==> src/rtl/decode_if.sv <==
//==============================================================================
// Module   : decode_if
// Purpose  : Fetch-side and execute-side handshake/field bundle of the decode stage.
// Revision : 1.0
//==============================================================================
`default_nettype none

interface decode_if #(
    parameter int PC_W = 32
);
    logic            in_valid;
    logic            in_ready;
    logic [31:0]     instr_in;
    logic [PC_W-1:0] pc_in;
    logic            out_valid;
    logic            out_ready;
    logic [5:0]      opcode;
    logic [4:0]      rs;
    logic [4:0]      rt;
    logic [4:0]      rd;
    logic [4:0]      shamt;
    logic [5:0]      funct;
    logic [15:0]     imm;
    logic [25:0]     addr;
    logic [31:0]     imm_ext;
    logic [PC_W-1:0] pc_out;

    // master = fetch/execute environment, slave = the decode stage
    modport master (
        output in_valid, instr_in, pc_in, out_ready,
        input  in_ready, out_valid, opcode, rs, rt, rd, shamt, funct,
               imm, addr, imm_ext, pc_out
    );

    modport slave (
        input  in_valid, instr_in, pc_in, out_ready,
        output in_ready, out_valid, opcode, rs, rt, rd, shamt, funct,
               imm, addr, imm_ext, pc_out
    );
endinterface

`default_nettype wire

==> src/rtl/decode_stage.sv <==
//==============================================================================
// Module   : decode_stage
// Purpose  : Buffered MIPS decode stage with load-use bubble and flush.
//            Optional macro DECODE_PERF_EN enables the bubble counter.
// Revision : 1.0
//==============================================================================
`default_nettype none

module decode_stage #(
    parameter int PC_W         = 32,
    parameter int FIFO_DEPTH   = 2,
    parameter int SIGN_EXT_LUI = 0
) (
    input  wire logic        CLK,
    input  wire logic        nRST,
    input  wire logic        flush,
    decode_if.slave          bus,
    output logic             load_use_stall,
    output logic [31:0]      perf_stall_cnt
);

    localparam int PTR_W = $clog2(FIFO_DEPTH);
    localparam int CNT_W = $clog2(FIFO_DEPTH + 1);
    localparam logic [CNT_W-1:0] DEPTH_C = CNT_W'(FIFO_DEPTH);

    localparam logic [5:0] OP_RTYPE = 6'h00;
    localparam logic [5:0] OP_J     = 6'h02;
    localparam logic [5:0] OP_JAL   = 6'h03;
    localparam logic [5:0] OP_BEQ   = 6'h04;
    localparam logic [5:0] OP_BNE   = 6'h05;
    localparam logic [5:0] OP_ANDI  = 6'h0C;
    localparam logic [5:0] OP_ORI   = 6'h0D;
    localparam logic [5:0] OP_XORI  = 6'h0E;
    localparam logic [5:0] OP_LUI   = 6'h0F;
    localparam logic [5:0] OP_LW    = 6'h23;
    localparam logic [5:0] OP_SW    = 6'h2B;
    localparam logic [5:0] OP_LL    = 6'h30;
    localparam logic [5:0] OP_SC    = 6'h38;

    logic [31:0]     instr_mem [FIFO_DEPTH];
    logic [PC_W-1:0] pc_mem    [FIFO_DEPTH];
    logic [PTR_W-1:0] wr_ptr;
    logic [PTR_W-1:0] rd_ptr;
    logic [CNT_W-1:0] count;

    logic [31:0]     out_instr;
    logic [PC_W-1:0] out_pc;
    logic [31:0]     out_imm;
    logic            out_valid_q;
    logic            stall_q;

    logic [31:0]     head_instr;
    logic [PC_W-1:0] head_pc;
    logic            head_present;
    logic            head_reads_rs;
    logic            head_reads_rt;
    logic            out_is_load;
    logic            load_hazard;
    logic            load;
    logic            push;
    logic            pop;
    logic            in_ready_w;

    function automatic logic [31:0] extend_imm(input logic [31:0] word);
        logic [31:0] ext;
        case (word[31:26])
            OP_ANDI, OP_ORI, OP_XORI: ext = {16'h0000, word[15:0]};
            OP_LUI: ext = (SIGN_EXT_LUI != 0) ? {word[15:0], 16'h0000}
                                              : {16'h0000, word[15:0]};
            default: ext = {{16{word[15]}}, word[15:0]};
        endcase
        return ext;
    endfunction

    assign head_instr   = instr_mem[rd_ptr];
    assign head_pc      = pc_mem[rd_ptr];
    assign head_present = (count != '0);
    assign in_ready_w   = (count < DEPTH_C);

    always_comb begin
        head_reads_rs = 1'b1;
        head_reads_rt = 1'b0;
        case (head_instr[31:26])
            OP_J, OP_JAL, OP_LUI: head_reads_rs = 1'b0;
            default:              head_reads_rs = 1'b1;
        endcase
        case (head_instr[31:26])
            OP_RTYPE, OP_BEQ, OP_BNE, OP_SW, OP_SC: head_reads_rt = 1'b1;
            default:                                head_reads_rt = 1'b0;
        endcase
    end

    assign out_is_load = (out_instr[31:26] == OP_LW) || (out_instr[31:26] == OP_LL);

    // Only checked as the load leaves; the bubble cycle has no handshake, so the
    // head moves on the next cycle without being re-examined.
    assign load_hazard = !flush && out_valid_q && bus.out_ready && out_is_load
                       && (out_instr[20:16] != 5'd0) && head_present
                       && ((head_reads_rs && (head_instr[25:21] == out_instr[20:16]))
                        || (head_reads_rt && (head_instr[20:16] == out_instr[20:16])));

    assign load = !flush && (!out_valid_q || bus.out_ready) && head_present && !load_hazard;
    assign pop  = load;
    assign push = !flush && bus.in_valid && in_ready_w;

    always_ff @(posedge CLK) begin
        if (push) begin
            instr_mem[wr_ptr] <= bus.instr_in;
            pc_mem[wr_ptr]    <= bus.pc_in;
        end
    end

    always_ff @(posedge CLK or negedge nRST) begin
        if (!nRST) begin
            wr_ptr <= '0;
            rd_ptr <= '0;
            count  <= '0;
        end else if (flush) begin
            wr_ptr <= '0;
            rd_ptr <= '0;
            count  <= '0;
        end else begin
            if (push) wr_ptr <= wr_ptr + 1'b1;
            if (pop)  rd_ptr <= rd_ptr + 1'b1;
            case ({push, pop})
                2'b10:   count <= count + 1'b1;
                2'b01:   count <= count - 1'b1;
                default: count <= count;
            endcase
        end
    end

    always_ff @(posedge CLK or negedge nRST) begin
        if (!nRST) begin
            out_valid_q <= 1'b0;
            out_instr   <= '0;
            out_pc      <= '0;
            out_imm     <= '0;
            stall_q     <= 1'b0;
        end else begin
            stall_q <= load_hazard;
            if (flush) begin
                out_valid_q <= 1'b0;
            end else if (load) begin
                out_valid_q <= 1'b1;
                out_instr   <= head_instr;
                out_pc      <= head_pc;
                out_imm     <= extend_imm(head_instr);
            end else if (bus.out_ready) begin
                out_valid_q <= 1'b0;
            end
        end
    end

    assign bus.in_ready  = in_ready_w;
    assign bus.out_valid = out_valid_q;
    assign bus.opcode    = out_instr[31:26];
    assign bus.rs        = out_instr[25:21];
    assign bus.rt        = out_instr[20:16];
    assign bus.rd        = out_instr[15:11];
    assign bus.shamt     = out_instr[10:6];
    assign bus.funct     = out_instr[5:0];
    assign bus.imm       = out_instr[15:0];
    assign bus.addr      = out_instr[25:0];
    assign bus.imm_ext   = out_imm;
    assign bus.pc_out    = out_pc;

    assign load_use_stall = stall_q && !flush;

`ifdef DECODE_PERF_EN
    logic [31:0] stall_cnt;

    // Survives flush on purpose: it counts bubbles over the whole run.
    always_ff @(posedge CLK or negedge nRST) begin
        if (!nRST) begin
            stall_cnt <= '0;
        end else if (load_use_stall) begin
            stall_cnt <= stall_cnt + 32'd1;
        end
    end

    assign perf_stall_cnt = stall_cnt;
`else
    assign perf_stall_cnt = 32'd0;
`endif

endmodule

`default_nettype wire
==> src/flat_wrapper.sv <==
// flat-port wrapper written by rule: the top's interface ports become plain ports
module decode_stage_flat 
#(
    parameter int PC_W         = 32,
    parameter int FIFO_DEPTH   = 2,
    parameter int SIGN_EXT_LUI = 0
)
  (CLK, nRST, flush, load_use_stall, perf_stall_cnt, bus_in_valid, bus_instr_in, bus_pc_in, bus_out_ready, bus_in_ready, bus_out_valid, bus_opcode, bus_rs, bus_rt, bus_rd, bus_shamt, bus_funct, bus_imm, bus_addr, bus_imm_ext, bus_pc_out);
  decode_if #(.PC_W(PC_W)) bus_i ();
  input  wire logic CLK;
  input  wire logic nRST;
  input  wire logic flush;
  output logic load_use_stall;
  output logic [31:0] perf_stall_cnt;
  input wire logic [$bits(bus_i.in_valid)-1:0] bus_in_valid;
  input wire logic [$bits(bus_i.instr_in)-1:0] bus_instr_in;
  input wire logic [$bits(bus_i.pc_in)-1:0] bus_pc_in;
  input wire logic [$bits(bus_i.out_ready)-1:0] bus_out_ready;
  output wire logic [$bits(bus_i.in_ready)-1:0] bus_in_ready;
  output wire logic [$bits(bus_i.out_valid)-1:0] bus_out_valid;
  output wire logic [$bits(bus_i.opcode)-1:0] bus_opcode;
  output wire logic [$bits(bus_i.rs)-1:0] bus_rs;
  output wire logic [$bits(bus_i.rt)-1:0] bus_rt;
  output wire logic [$bits(bus_i.rd)-1:0] bus_rd;
  output wire logic [$bits(bus_i.shamt)-1:0] bus_shamt;
  output wire logic [$bits(bus_i.funct)-1:0] bus_funct;
  output wire logic [$bits(bus_i.imm)-1:0] bus_imm;
  output wire logic [$bits(bus_i.addr)-1:0] bus_addr;
  output wire logic [$bits(bus_i.imm_ext)-1:0] bus_imm_ext;
  output wire logic [$bits(bus_i.pc_out)-1:0] bus_pc_out;
  assign bus_i.in_valid = bus_in_valid;
  assign bus_i.instr_in = bus_instr_in;
  assign bus_i.pc_in = bus_pc_in;
  assign bus_i.out_ready = bus_out_ready;
  assign bus_in_ready = bus_i.in_ready;
  assign bus_out_valid = bus_i.out_valid;
  assign bus_opcode = bus_i.opcode;
  assign bus_rs = bus_i.rs;
  assign bus_rt = bus_i.rt;
  assign bus_rd = bus_i.rd;
  assign bus_shamt = bus_i.shamt;
  assign bus_funct = bus_i.funct;
  assign bus_imm = bus_i.imm;
  assign bus_addr = bus_i.addr;
  assign bus_imm_ext = bus_i.imm_ext;
  assign bus_pc_out = bus_i.pc_out;
  decode_stage #(.PC_W(PC_W), .FIFO_DEPTH(FIFO_DEPTH), .SIGN_EXT_LUI(SIGN_EXT_LUI)) u_core (.CLK(CLK), .nRST(nRST), .flush(flush), .bus(bus_i), .load_use_stall(load_use_stall), .perf_stall_cnt(perf_stall_cnt));
endmodule
==> config.mk <==
export PLATFORM = ihp-sg13g2
export DESIGN_NAME = decode_stage_flat
export DESIGN_NICKNAME = d
export VERILOG_FILES = /design/src/rtl/decode_if.sv /design/src/rtl/decode_stage.sv /design/src/flat_wrapper.sv
export SDC_FILE = /design/constraint.sdc
export NUM_CORES = 1
export LEC_CHECK = 0
export BUFFER_PORTS_ARGS = -buffer_cell sg13g2_buf_2
export CAP_MARGIN = 40
export CORE_MARGIN = 24
export CORE_UTILIZATION = 45
export CTS_CLUSTER_SIZE = 4
export DETAILED_ROUTE_END_ITERATION = 10
export GPL_TIMING_DRIVEN = 1
export MAX_ROUTING_LAYER = Metal4
export PLACE_DENSITY = 0.7
export SLEW_MARGIN = 20
export SYNTH_ARGS = -nofsm -noshare
export SYNTH_HDL_FRONTEND = slang
export SYNTH_SLANG_ARGS = --single-unit
==> constraint.sdc <==
create_clock -name CLK -period 1.95 [get_ports CLK]
set_clock_uncertainty 0.1 [all_clocks]
set_input_delay 0.195 -clock CLK [delete_from_list [all_inputs] [get_ports CLK]]
set_output_delay 0.195 -clock CLK [all_outputs]
set_load 0.05 [all_outputs]
**Yosys cells after proc, flatten, opt, wreduce, memory -nomap -nowiden**

Memory sizes are Yosys's and may differ from the RTL's. A register that Yosys moved wholly into a read port is not among the register bits.
Cells that the tools add are included.

- Add/subtract/negate cells: 4
- Multipliers: 0
- Div/mod/pow operators: 0
- Order comparisons: 1
- Equality and inequality tests: 16
- Shift operators: 0
- Muxes and demuxes: 14
- Bitwise gates (word level): 1
- Reductions and logical operators: 32

Operators with widths:

| cell | number |
|---|---|
| two-way mux 32 bit | 1 |
| == test 6 x 4 -> 1 bit, second input constant | 4 |
| == test 6 bit, second input constant | 4 |
| logical AND 1 bit | 14 |
| == test 6 x 2 -> 1 bit, second input constant | 2 |
| == test 6 x 3 -> 1 bit, second input constant | 2 |
| two-way mux 1 bit | 11 |
| == test 5 bit | 2 |
| zero test 6 bit | 1 |
| nonzero test 2 bit | 3 |
| nonzero test 3 bit | 2 |
| nonzero test 5 bit | 1 |
| OR reduction 5 bit | 1 |
| zero test 1 bit | 4 |
| one-hot mux 2 bit (2 select lines) | 1 |
| OR reduction 4 bit | 1 |
| logical OR 1 bit | 3 |
| OR reduction 3 bit | 1 |
| adder 1 bit, second input constant | 2 |
| adder 2 x 1 -> 2 bit, second input constant | 1 |
| == test 2 x 1 -> 1 bit, second input constant | 1 |
| == test 2 bit, second input constant | 1 |
| less-than comparator 2 bit, second input constant | 1 |
| two-way mux 2 bit | 1 |
| 3 further kinds | 3 |

- Register bits after elaboration: 70
- Bits in latches: 0
- RAM bits: 128
- Memory bits (read-only): 0
- Input port bits: 69
- Logic and storage cells: 77
- Memories: 2

Memories:

| memory | depth | bits a word | read ports | clocked after Yosys merged registers in | wr ports | RTL line | text |
|---|---|---|---|---|---|---|---|
| u_core.instr_mem | 2 | 32 | 1 | 0 | 1 | decode_stage.sv:40 | `logic [31:0] instr_mem [FIFO_DEPTH];` |
| u_core.pc_mem | 2 | 32 | 1 | 1 | 1 | decode_stage.sv:41 | `logic [PC_W-1:0] pc_mem [FIFO_DEPTH];` |

**Longest topological paths before layout**

Gate-level depths: netlist (run 1).

- Depth in word-level cells: 12
- Depth in mapped cells: 12
- Depth with buffers taken out: 7

**Worst setup path after synthesis (run 1)**

OpenSTA, ideal clock, no wires.

- Path type: register -> register
- Start point: register u_core.out_instr[31]
- End point: register u_core.count[1]
- Library setup time: 138 ps
- Arrival time: 1450 ps
- Required time: 1712 ps
- Path slack: 262 ps
- Cell stages (with the launch flop): 11
- Period minus slack after synthesis: 1688 ps
- Cell sequence: dfrbpq_1 > nand2b_1 > nor4_2 > nand3b_1 > nor4_1 > a21oi_2 > and2_2 > buf_8 > buf_16 > buf_16 > a221oi_1

- Cells in the longest elaborated chain, start to end: 11
- Elaborated cells between the ends (all ways): 14

Ends and longest elaborated chain:

| element | RTL line | text |
|---|---|---|
| from (decl) | decode_stage.sv:46 | `logic [31:0] out_instr;` |
| from (signal assigned) | decode_stage.sv:146 | `out_instr <= head_instr;` |
| == test 6 bit | decode_stage.sv:93 | `assign out_is_load = (out_instr[31:26] == OP_LW) \|\| (out_instr[31:26] == OP_LL);` |
| logical OR 1 bit * | decode_stage.sv:93 |  |
| logical AND 1 bit * | decode_stage.sv:97 | `assign load_hazard = !flush && out_valid_q && bus.out_ready && out_is_load` |
| logical AND 1 bit * (2 in series) | decode_stage.sv:98 | `&& (out_instr[20:16] != 5'd0) && head_present` |
| logical AND 1 bit * | decode_stage.sv:99 | `&& ((head_reads_rs && (head_instr[25:21] == out_instr[20:16]))` |
| zero test 1 bit * | decode_stage.sv:102 | `assign load = !flush && (!out_valid_q \|\| bus.out_ready) && head_present && !load_hazard;` |
| logical AND 1 bit * | decode_stage.sv:102 |  |
| == test 2 x 1 -> 1 bit or == test 2 bit (tied branches) | decode_stage.sv:125 | `case ({push, pop})` |
| one-hot mux 2 bit (2 select lines) | decode_stage.sv:125 |  |
| two-way mux 2 bit | decode_stage.sv:118 | `end else if (flush) begin` |
| to (signal assigned) | decode_stage.sv:126 | `2'b10: count <= count + 1'b1;` |
| to (signal assigned) | decode_stage.sv:127 | `2'b01: count <= count - 1'b1;` |
| to (signal assigned) | decode_stage.sv:128 | `default: count <= count;` |
| to (decl) | decode_stage.sv:44 | `logic [CNT_W-1:0] count;` |

Mark *: on every way between the ends. The rest lies on a longest branch, timed or not.
A chain may end at the register's enable or synchronous reset.

**Final worst setup path (run 1)**

- Start point: register u_core.rd_ptr
- End point: register u_core.out_instr[25]

- Cells in the longest elaborated chain, start to end: 10
- Elaborated cells between the ends (all ways): 22

Ends and longest elaborated chain:

| element | RTL line | text |
|---|---|---|
| from (decl) | decode_stage.sv:43 | `logic [PTR_W-1:0] rd_ptr;` |
| from (signal assigned) | decode_stage.sv:124 | `if (pop) rd_ptr <= rd_ptr + 1'b1;` |
| memory read (2 x 32 bit) * | n/a |  |
| == test 6 x 3 -> 1 bit (tied with other cells) | decode_stage.sv:87 | `case (head_instr[31:26])` |
| OR reduction 5 bit or OR reduction 3 bit (tied branches) | decode_stage.sv:87, decode_stage.sv:83 |  |
| two-way mux 1 bit, on equally long branches | decode_stage.sv:87, decode_stage.sv:83 |  |
| logical AND 1 bit, on equally long branches | decode_stage.sv:100, decode_stage.sv:99 |  |
| logical OR 1 bit | decode_stage.sv:100 | `\|\| (head_reads_rt && (head_instr[20:16] == out_instr[20:16])));` |
| logical AND 1 bit | decode_stage.sv:99 |  |
| zero test 1 bit | decode_stage.sv:102 |  |
| logical AND 1 bit | decode_stage.sv:102 |  |
| AND reduction 2 bit (no source line) | n/a |  |

Marks and branches as above.

==> results of run 1 <==
-- routing by layer --
metal / part of all wire / track usage
Metal5: 0 / -
Metal2: 0.51 / 0.169
Metal3: 0.48 / 0.128
Metal4: 0.0035 / 0
-- synthesized netlist by cell type (2+ instances only) --
cell,count,area share
nor2_1,7,0.0031
nand3_1,4,0.0022
mux2_1,243,0.26
dfrbpq_1,199,0.59
buf_1,124,0.054
o21ai_1,4,0.0022
inv_1,6,0.0020
nor4_1,2,0.0013
a21oi_1,4,0.0022
buf_8,3,0.0043
and2_1,3,0.0016
buf_16,8,0.022
nor3_1,4,0.0022
or2_1,2,0.0011
or4_1,2,0.0017
nor2b_1,5,0.0027
xnor2_1,10,0.0087
nand3b_1,3,0.0023
nand2b_1,4,0.0022
nor4_2,2,0.0026
xor2_1,2,0.0017
nand2_1,10,0.0044
a221oi_1,2,0.0017
mux2_2,13,0.016
-- kinds of logic (layout without fill, tap and decap cells) --
logic type                Yosys count  count (layout)  share of synthesized area
other                               2             160                   0.000872
and+or+nand+nor                    52              52                     0.0302
AOI/OAI and AO/OA                  13              13                    0.00839
DFF                               199             199                      0.586
buffers and inverters             143             407                     0.0835
xor gates and xnor gates           12              12                     0.0105
muxes                             256             256                      0.281
-- worst min path at each step --
stage / start / to / depth (start not counted)
after global placement: u_core.pc_mem[0][31] / u_core.pc_mem[0][31] / 1
after CTS: u_core.instr_mem[0][12] / u_core.instr_mem[0][12] / 1
after detailed placement: u_core.instr_mem[0][26] / u_core.instr_mem[0][26] / 1
final: u_core.pc_mem[1][20] / u_core.pc_mem[1][20] / 1
after floorplan: nRST / u_core.bus.imm_ext[0] / 0
after global routing: u_core.pc_mem[1][7] / u_core.pc_mem[1][7] / 1
-- stage by stage --
step	setup WS, ns	instance area [um2]	instances	utilization	total power, W
floorplan	0.262	17800	835	-	0.0139
global placement	0.0972	18900	971	0.521	0.0153
detailed placement	0.0354	18900	971	0.521	0.0154
CTS	0.0228	21500	1095	0.594	0.0191
global route	0.0180	21600	1099	0.595	0.0198
finish	0.120	21600	1099	0.595	0.0190
-- power groups by stage --
| stage | clock [W] | combinational [W] | sequential (W) |
|---|---|---|---|
| 5_1_grt | 0.00389 | 0.00686 | 0.00905 |
| 4_1_cts | 0.00371 | 0.00654 | 0.00888 |
| 2_1_floorplan | 0 | 0.00414 | 0.00973 |
| 3_3_place_gp | 0 | 0.00639 | 0.00890 |
| 6_report | 0.00365 | 0.00649 | 0.00886 |
| 3_5_place_dp | 0 | 0.00645 | 0.00891 |
-- worst max-delay path, cell delays in order (launching register included) --
cell      delay (ns)
dfrbpq_2        0.23
buf_4           0.14
buf_2           0.10
mux2_1          0.19
nor2b_1         0.07
a22oi_1         0.07
o21ai_1         0.15
a21oi_2         0.11
and2_2          0.15
buf_2           0.16
buf_8           0.11
mux2_1          0.13
-- area by class of cell --
| cell class | count | area [um2] | share of cell area |
|---|---|---|---|
| Tie cell | 160 | 1160 | 0.0538 |
| Sequential cell | 199 | 9750 | 0.452 |
| Multi-Input combinational cell | 333 | 5480 | 0.254 |
| Inverter | 6 | 32.7 | 0.00151 |
| Clock inverter | 7 | 38.1 | 0.00176 |
| Clock buffer | 49 | 1500 | 0.0697 |
| Timing Repair Buffer | 345 | 3620 | 0.168 |
-- sequential cells by signal (all words and copies together) (netlist names), 2 cells and up --
register,cells
u_core.out_instr,16
u_core.instr_mem,64
u_core.bus.imm_ext,17
u_core.count,2
u_core.pc_mem,64
u_core.bus.pc_out,32
-- what timing repair did --
action	4_1_cts	5_1_grt
setup buffers	0	4
gates resized for setup	0	3
hold buffers	68	0
endpoints found under the hold margin	135	0
setup endpoints to repair	0	51
==> impl_results.md, run 1 <==
- Setup_tns: 0 ns
- Failing checks: max-fanout violations
- Final Hold Viols: 0
- Clock power share: 0.192
- Post-Syn Area: 16,600 um2
- Leakage Power: 1100 nW
- Grt ovf: 0
- H-tree Lvls: 5
- Worst Setup SP: u_core.rd_ptr
- Fin crit period: 1.83 ns
- Sw Ratio: 0.307
- Worst VDD drop: 8600 uV
- Area Overhead vs Synth: 29.8%
- Worst-Skew Late Latency: 0.37 ns
- # IOs: 242
- Metal2 WL: 16,500 um
- Most frequent cells in the layout: 243 x mux2_1, 216 x buf_2, 198 x dfrbpq_1, 128 x tiehi, 68 x dlygate4sd3_1
- Buffers added on ports: 209
- # Taps: 0
- Worst-Margin Slew: 0.303 ns
- Vias/cell: 5.07
- Final antenna-violating net count: 0
- Reg2reg setup slack: 0.12 ns
- Worst hold slack: 0.214 ns
- Num CTS Buffers: 49
- Drt wl/cell: 29.4 um
- Full die area: 57,700 um2
- Drt pass-1 iters: 4
- Vias: 5,571
- Netlist cell types: 35
- Worst setup EP type: flip-flop
- Max clock buf depth: 3
- F_max: 546 MHz
- Slew Viols, Final: 0
- Diode count: 0
- Most common cell after layout, fill and taps aside: mux2_1
- Worst flop-to-flop path startpoint: u_core.rd_ptr
- Row cnt: 50
- Die width: 240 um
- RSZ-0062 raised after global routing: false
- Largest fanout on the critical path: 8
- Mean Syn Cell Area: 24.6 um2
- Largest net degree at the start of global routing: 17
- Comb pwr share: 0.342
- # DRC: 0
- Metal3 wire len: 15,600 um
- Register area share after synthesis: 0.586
- Crit path DAT: 1.98 ns
- Metal4 WL: 114 um
- Clk root buf: buf_8
- Critical Path End: u_core.out_instr[25]
- Final period utilization: 0.939
- Psw: 0.00584 W
- Initial antenna violation count: 0
- Clock slew at reported path FFs: 0.03 ns
- CP Class: reg2reg
- Ratio of cells with drive above 1 in the final layout: 0.265
- Clock Sinks: 199
- Max-Cap Viols: 0
- Synth Register Bits: 199
- Final setup viols: 0
- Post-synthesis cell count: 677
- Main flop type after synthesis: dfrbpq_1
- Overall routed net length: 32,300 um
- Worst-case reg-to-reg path depth: 11
- YS warnings: 1
- GRT Total Usage: 0.101
- Core area: 36,300 um2
- DRT iter0 DRCs: 172
- CP Launch Type: flip-flop
- Routability cong.: 0.733
- Starting density of the core: 0.458
- Vias in the first global route: 6,390
- Die Height: 240 um
- Pwr Density: 880 nW/um2
- R2r endpoint: u_core.out_instr[25]
- Outcome: finished, violations left
- Hold crit path type: reg2reg
- First-pass GRT wire length: 47,900 um
- HPWL after detailed placement: 25,200 um
- Data required time of the worst path: 2.10 ns
- Pins over their fanout limit: 1
- P_int: 0.0132 W
- TritonCTS clock tree: done
- Relative slew slack: 0.879
- Share of power burned in registers: 0.466
- # fillers: 1,764
- Nets@finish: 1,163
(Power assumes the default switching activity.)
==> run 2: changes to the inputs <==
--- a/config.mk
+++ b/config.mk
@@ -8,12 +8,12 @@
 export BUFFER_PORTS_ARGS = -buffer_cell sg13g2_buf_2
 export CAP_MARGIN = 40
 export CORE_MARGIN = 24
-export CORE_UTILIZATION = 45
+export CORE_UTILIZATION = 54
 export CTS_CLUSTER_SIZE = 4
 export DETAILED_ROUTE_END_ITERATION = 10
 export GPL_TIMING_DRIVEN = 1
 export MAX_ROUTING_LAYER = Metal4
-export PLACE_DENSITY = 0.7
+export PLACE_DENSITY = 0.82
 export SLEW_MARGIN = 20
 export SYNTH_ARGS = -nofsm -noshare
 export SYNTH_HDL_FRONTEND = slang
==> constraint.sdc (replaced) <==
create_clock -name CLK -period 1.9 [get_ports CLK]
set_clock_uncertainty 0.1 [all_clocks]
set_input_delay 0.19 -clock CLK [delete_from_list [all_inputs] [get_ports CLK]]
set_output_delay 0.19 -clock CLK [all_outputs]
set_load 0.05 [all_outputs]
==> run 2 against run 1 <==
The flow still finishes with violations (max-fanout violations). Combinational power grew 3%. Sequential share of layout area increased by 0.13 points. Setup slack improved by 0.017 ns. Design area is 0.28% lower. Count of clock-buffer cells in the layout unchanged. Wire length up 1.2%. Largest cell class unchanged. Core utilization grew 13 points. Clock power rose by 2%. Cell count decreased by 0.36%. Highest routed layer unchanged.
==> impl_results.md, run 2 (synthesis results as in run 1) <==
- Outcome: finished, violations left
- Failing checks: max-fanout violations
- Final Hold Viols: 0
- Full die area: 50,000 um2
- Psw: 0.00603 W
- Grt ovf: 0
- Hold crit path type: in2reg
- Vias in the first global route: 6,270
- Relative slew slack: 0.884
- Dpl ws: 0.0720 ns
- Drt wl/cell: 29.8 um
- Core area: 29,800 um2
- Pins over their fanout limit: 1
- DRT iter0 DRCs: 159
- Final period utilization: 0.928
- H-tree Lvls: 5
- Core Util, Final: 0.722
- Ratio of cells with drive above 1 in the final layout: 0.272
- Clock Sinks: 199
- Most frequent cells in the layout: 243 x mux2_1, 222 x buf_2, 198 x dfrbpq_1, 128 x tiehi, 66 x dlygate4sd3_1
- Largest fanout on the critical path: 8
- Area Overhead vs Synth: 29.4%
- F_max: 567 MHz
- Critical path's slowest cell: dfrbpq_2
- # DRC: 0
- Fin crit period: 1.76 ns
- Metal3 wire len: 15,500 um
- Worst path max stage delay: 0.21 ns
- Buffers added on ports: 209
- Leakage Power: 716 nW
- Vias/cell: 5.16
- Most frequent CP cell: buf_8
- Multi-input gate area: 5480 um2
- Initial antenna violation count: 0
- Worst-Margin Slew: 0.290 ns
- Nets@finish: 1,159
- Postcts setup bufs: 0
- Pwr Total: 0.0195 W
- Drt pass-1 iters: 4
- RSZ-0062 raised after global routing: false
- Num CTS Buffers: 49
- Diode count: 0
- # Taps: 0
- Worst-Skew Late Latency: 0.37 ns
- Clk root buf: buf_8
- Vias: 5,655
- Data required time of the worst path: 2.05 ns
- Delay-heaviest family, CP: buffers and inverters
- Routability cong.: 0.777
- Most common cell after layout, fill and taps aside: mux2_1
- CP Launch Type: flip-flop
- TritonCTS clock tree: done
- HPWL after detailed placement: 25,000 um
- Comb pwr share: 0.342
- # fillers: 1,168
- Pwr Density: 907 nW/um2
- Starting density of the core: 0.558
- Max-Cap Viols: 0
- # IOs: 242
- Die width: 224 um
- Clock power share: 0.191
- Post-route setup slack: 0.137 ns
- Final setup viols: 0
- GRT Total Usage: 0.118
- First-pass GRT wire length: 48,300 um
- Register area: 9750 um2
- Worst VDD drop: 9340 uV
- Worst setup EP type: flip-flop
- Final antenna-violating net count: 0
- Largest net degree at the start of global routing: 17
- Buf/Inv on CP: 4
- CP Cell Sequence: buf_8 -> buf_8 -> mux2_2 -> xnor2_1 -> nand3_1 -> nor4_2 -> a21oi_2 -> and2_2 -> buf_4 -> buf_1 -> mux2_1
- Slew Viols, Final: 0
- Share of power burned in registers: 0.467
- Setup_tns: 0 ns
- Metal2 WL: 16,800 um
- Max clock buf depth: 3
- Sw Ratio: 0.309
- CP Class: reg2reg
- P_int: 0.0135 W
- Crit path DAT: 1.92 ns
- Overall routed net length: 32,600 um
- Die Height: 224 um
- Metal4 WL: 258 um
- Clock slew at reported path FFs: 0.03 ns
- Row cnt: 45
-- run 2: cell types whose count changed in the layout (fill, tap and decap cells not counted) --
| cell | delta |
|---|---|
| buf_4 | +2 |
| buf_2 | +6 |
| buf_16 | -1 |
| dlygate4sd3_1 | -2 |
| buf_1 | -9 |
-- run 2: per-layer routing --
metal,GRT usage,part of all wire,vias up
Metal5,-,0,-
Metal4,0,0.0079,0
Metal3,0.145,0.48,46
Metal2,0.200,0.52,2529
Metal1,-,-,3080
-- run 2: layout make-up --
type,instances,share of cell area
Multi-Input combinational cell,333,0.255
Clock inverter,7,0.00177
Tie cell,160,0.0539
Timing Repair Buffer,341,0.165
Sequential cell,199,0.453
Inverter,6,0.00152
Clock buffer,49,0.0699
-- run 2: power by group through the flow --
stage | clock network, W | registers, W | logic (W)
floorplan | 0 | 0.00998 | 0.00425
global placement | 0 | 0.00914 | 0.00650
detailed placement | 0 | 0.00915 | 0.00659
CTS | 0.00378 | 0.00913 | 0.00669
global route | 0.00395 | 0.00929 | 0.00702
finish | 0.00373 | 0.00911 | 0.00668
-- run 2: through the flow --
step | hold slack [ns] | instance area (um2) | instances
6_report | 0.0529 | 21500 | 1095
5_1_grt | 0.0465 | 21500 | 1095
2_1_floorplan | 0.187 | 17800 | 835
4_1_cts | 0.0294 | 21500 | 1095
3_3_place_gp | 0.207 | 18900 | 973
3_5_place_dp | 0.210 | 18900 | 973
-- run 2: path summary, 6_finish.rpt --
| path | end | slack [ns] | from | cells past startpoint |
|---|---|---|---|---|
| max | u_core.out_instr[23] | 0.14 | u_core.rd_ptr | 11 |
| min | u_core.stall_q | 0.05 | flush | 5 |
| max reg2reg | u_core.out_instr[23] | 0.14 | u_core.rd_ptr | 11 |
| min reg2reg | u_core.bus.pc_out[23] | 0.21 | u_core.bus.pc_out[23] | 1 |
| max in group asynchronous | u_core.bus.imm_ext[3] | 1.21 | nRST | 3 |
| min in group asynchronous | u_core.bus.pc_out[4] | 0.15 | nRST | 2 |
-- run 2: worst register-to-register path, delay by kind of cell (launching register included) --
family	cells	stage delay [ns]
buffers and inverters	4	0.43
and+or+nand+nor	3	0.37
muxes	2	0.34
DFF	1	0.21
xor gates and xnor gates	1	0.10
AOI/OAI and AO/OA	1	0.09
-- run 2: repair_timing --
| action | CTS | global route |
|---|---|---|
| resized for setup | 0 | 3 |
| hold endpoints to repair | 130 | 0 |
| endpoints found under the setup margin | 0 | 7 |
| hold buffers | 66 | 0 |
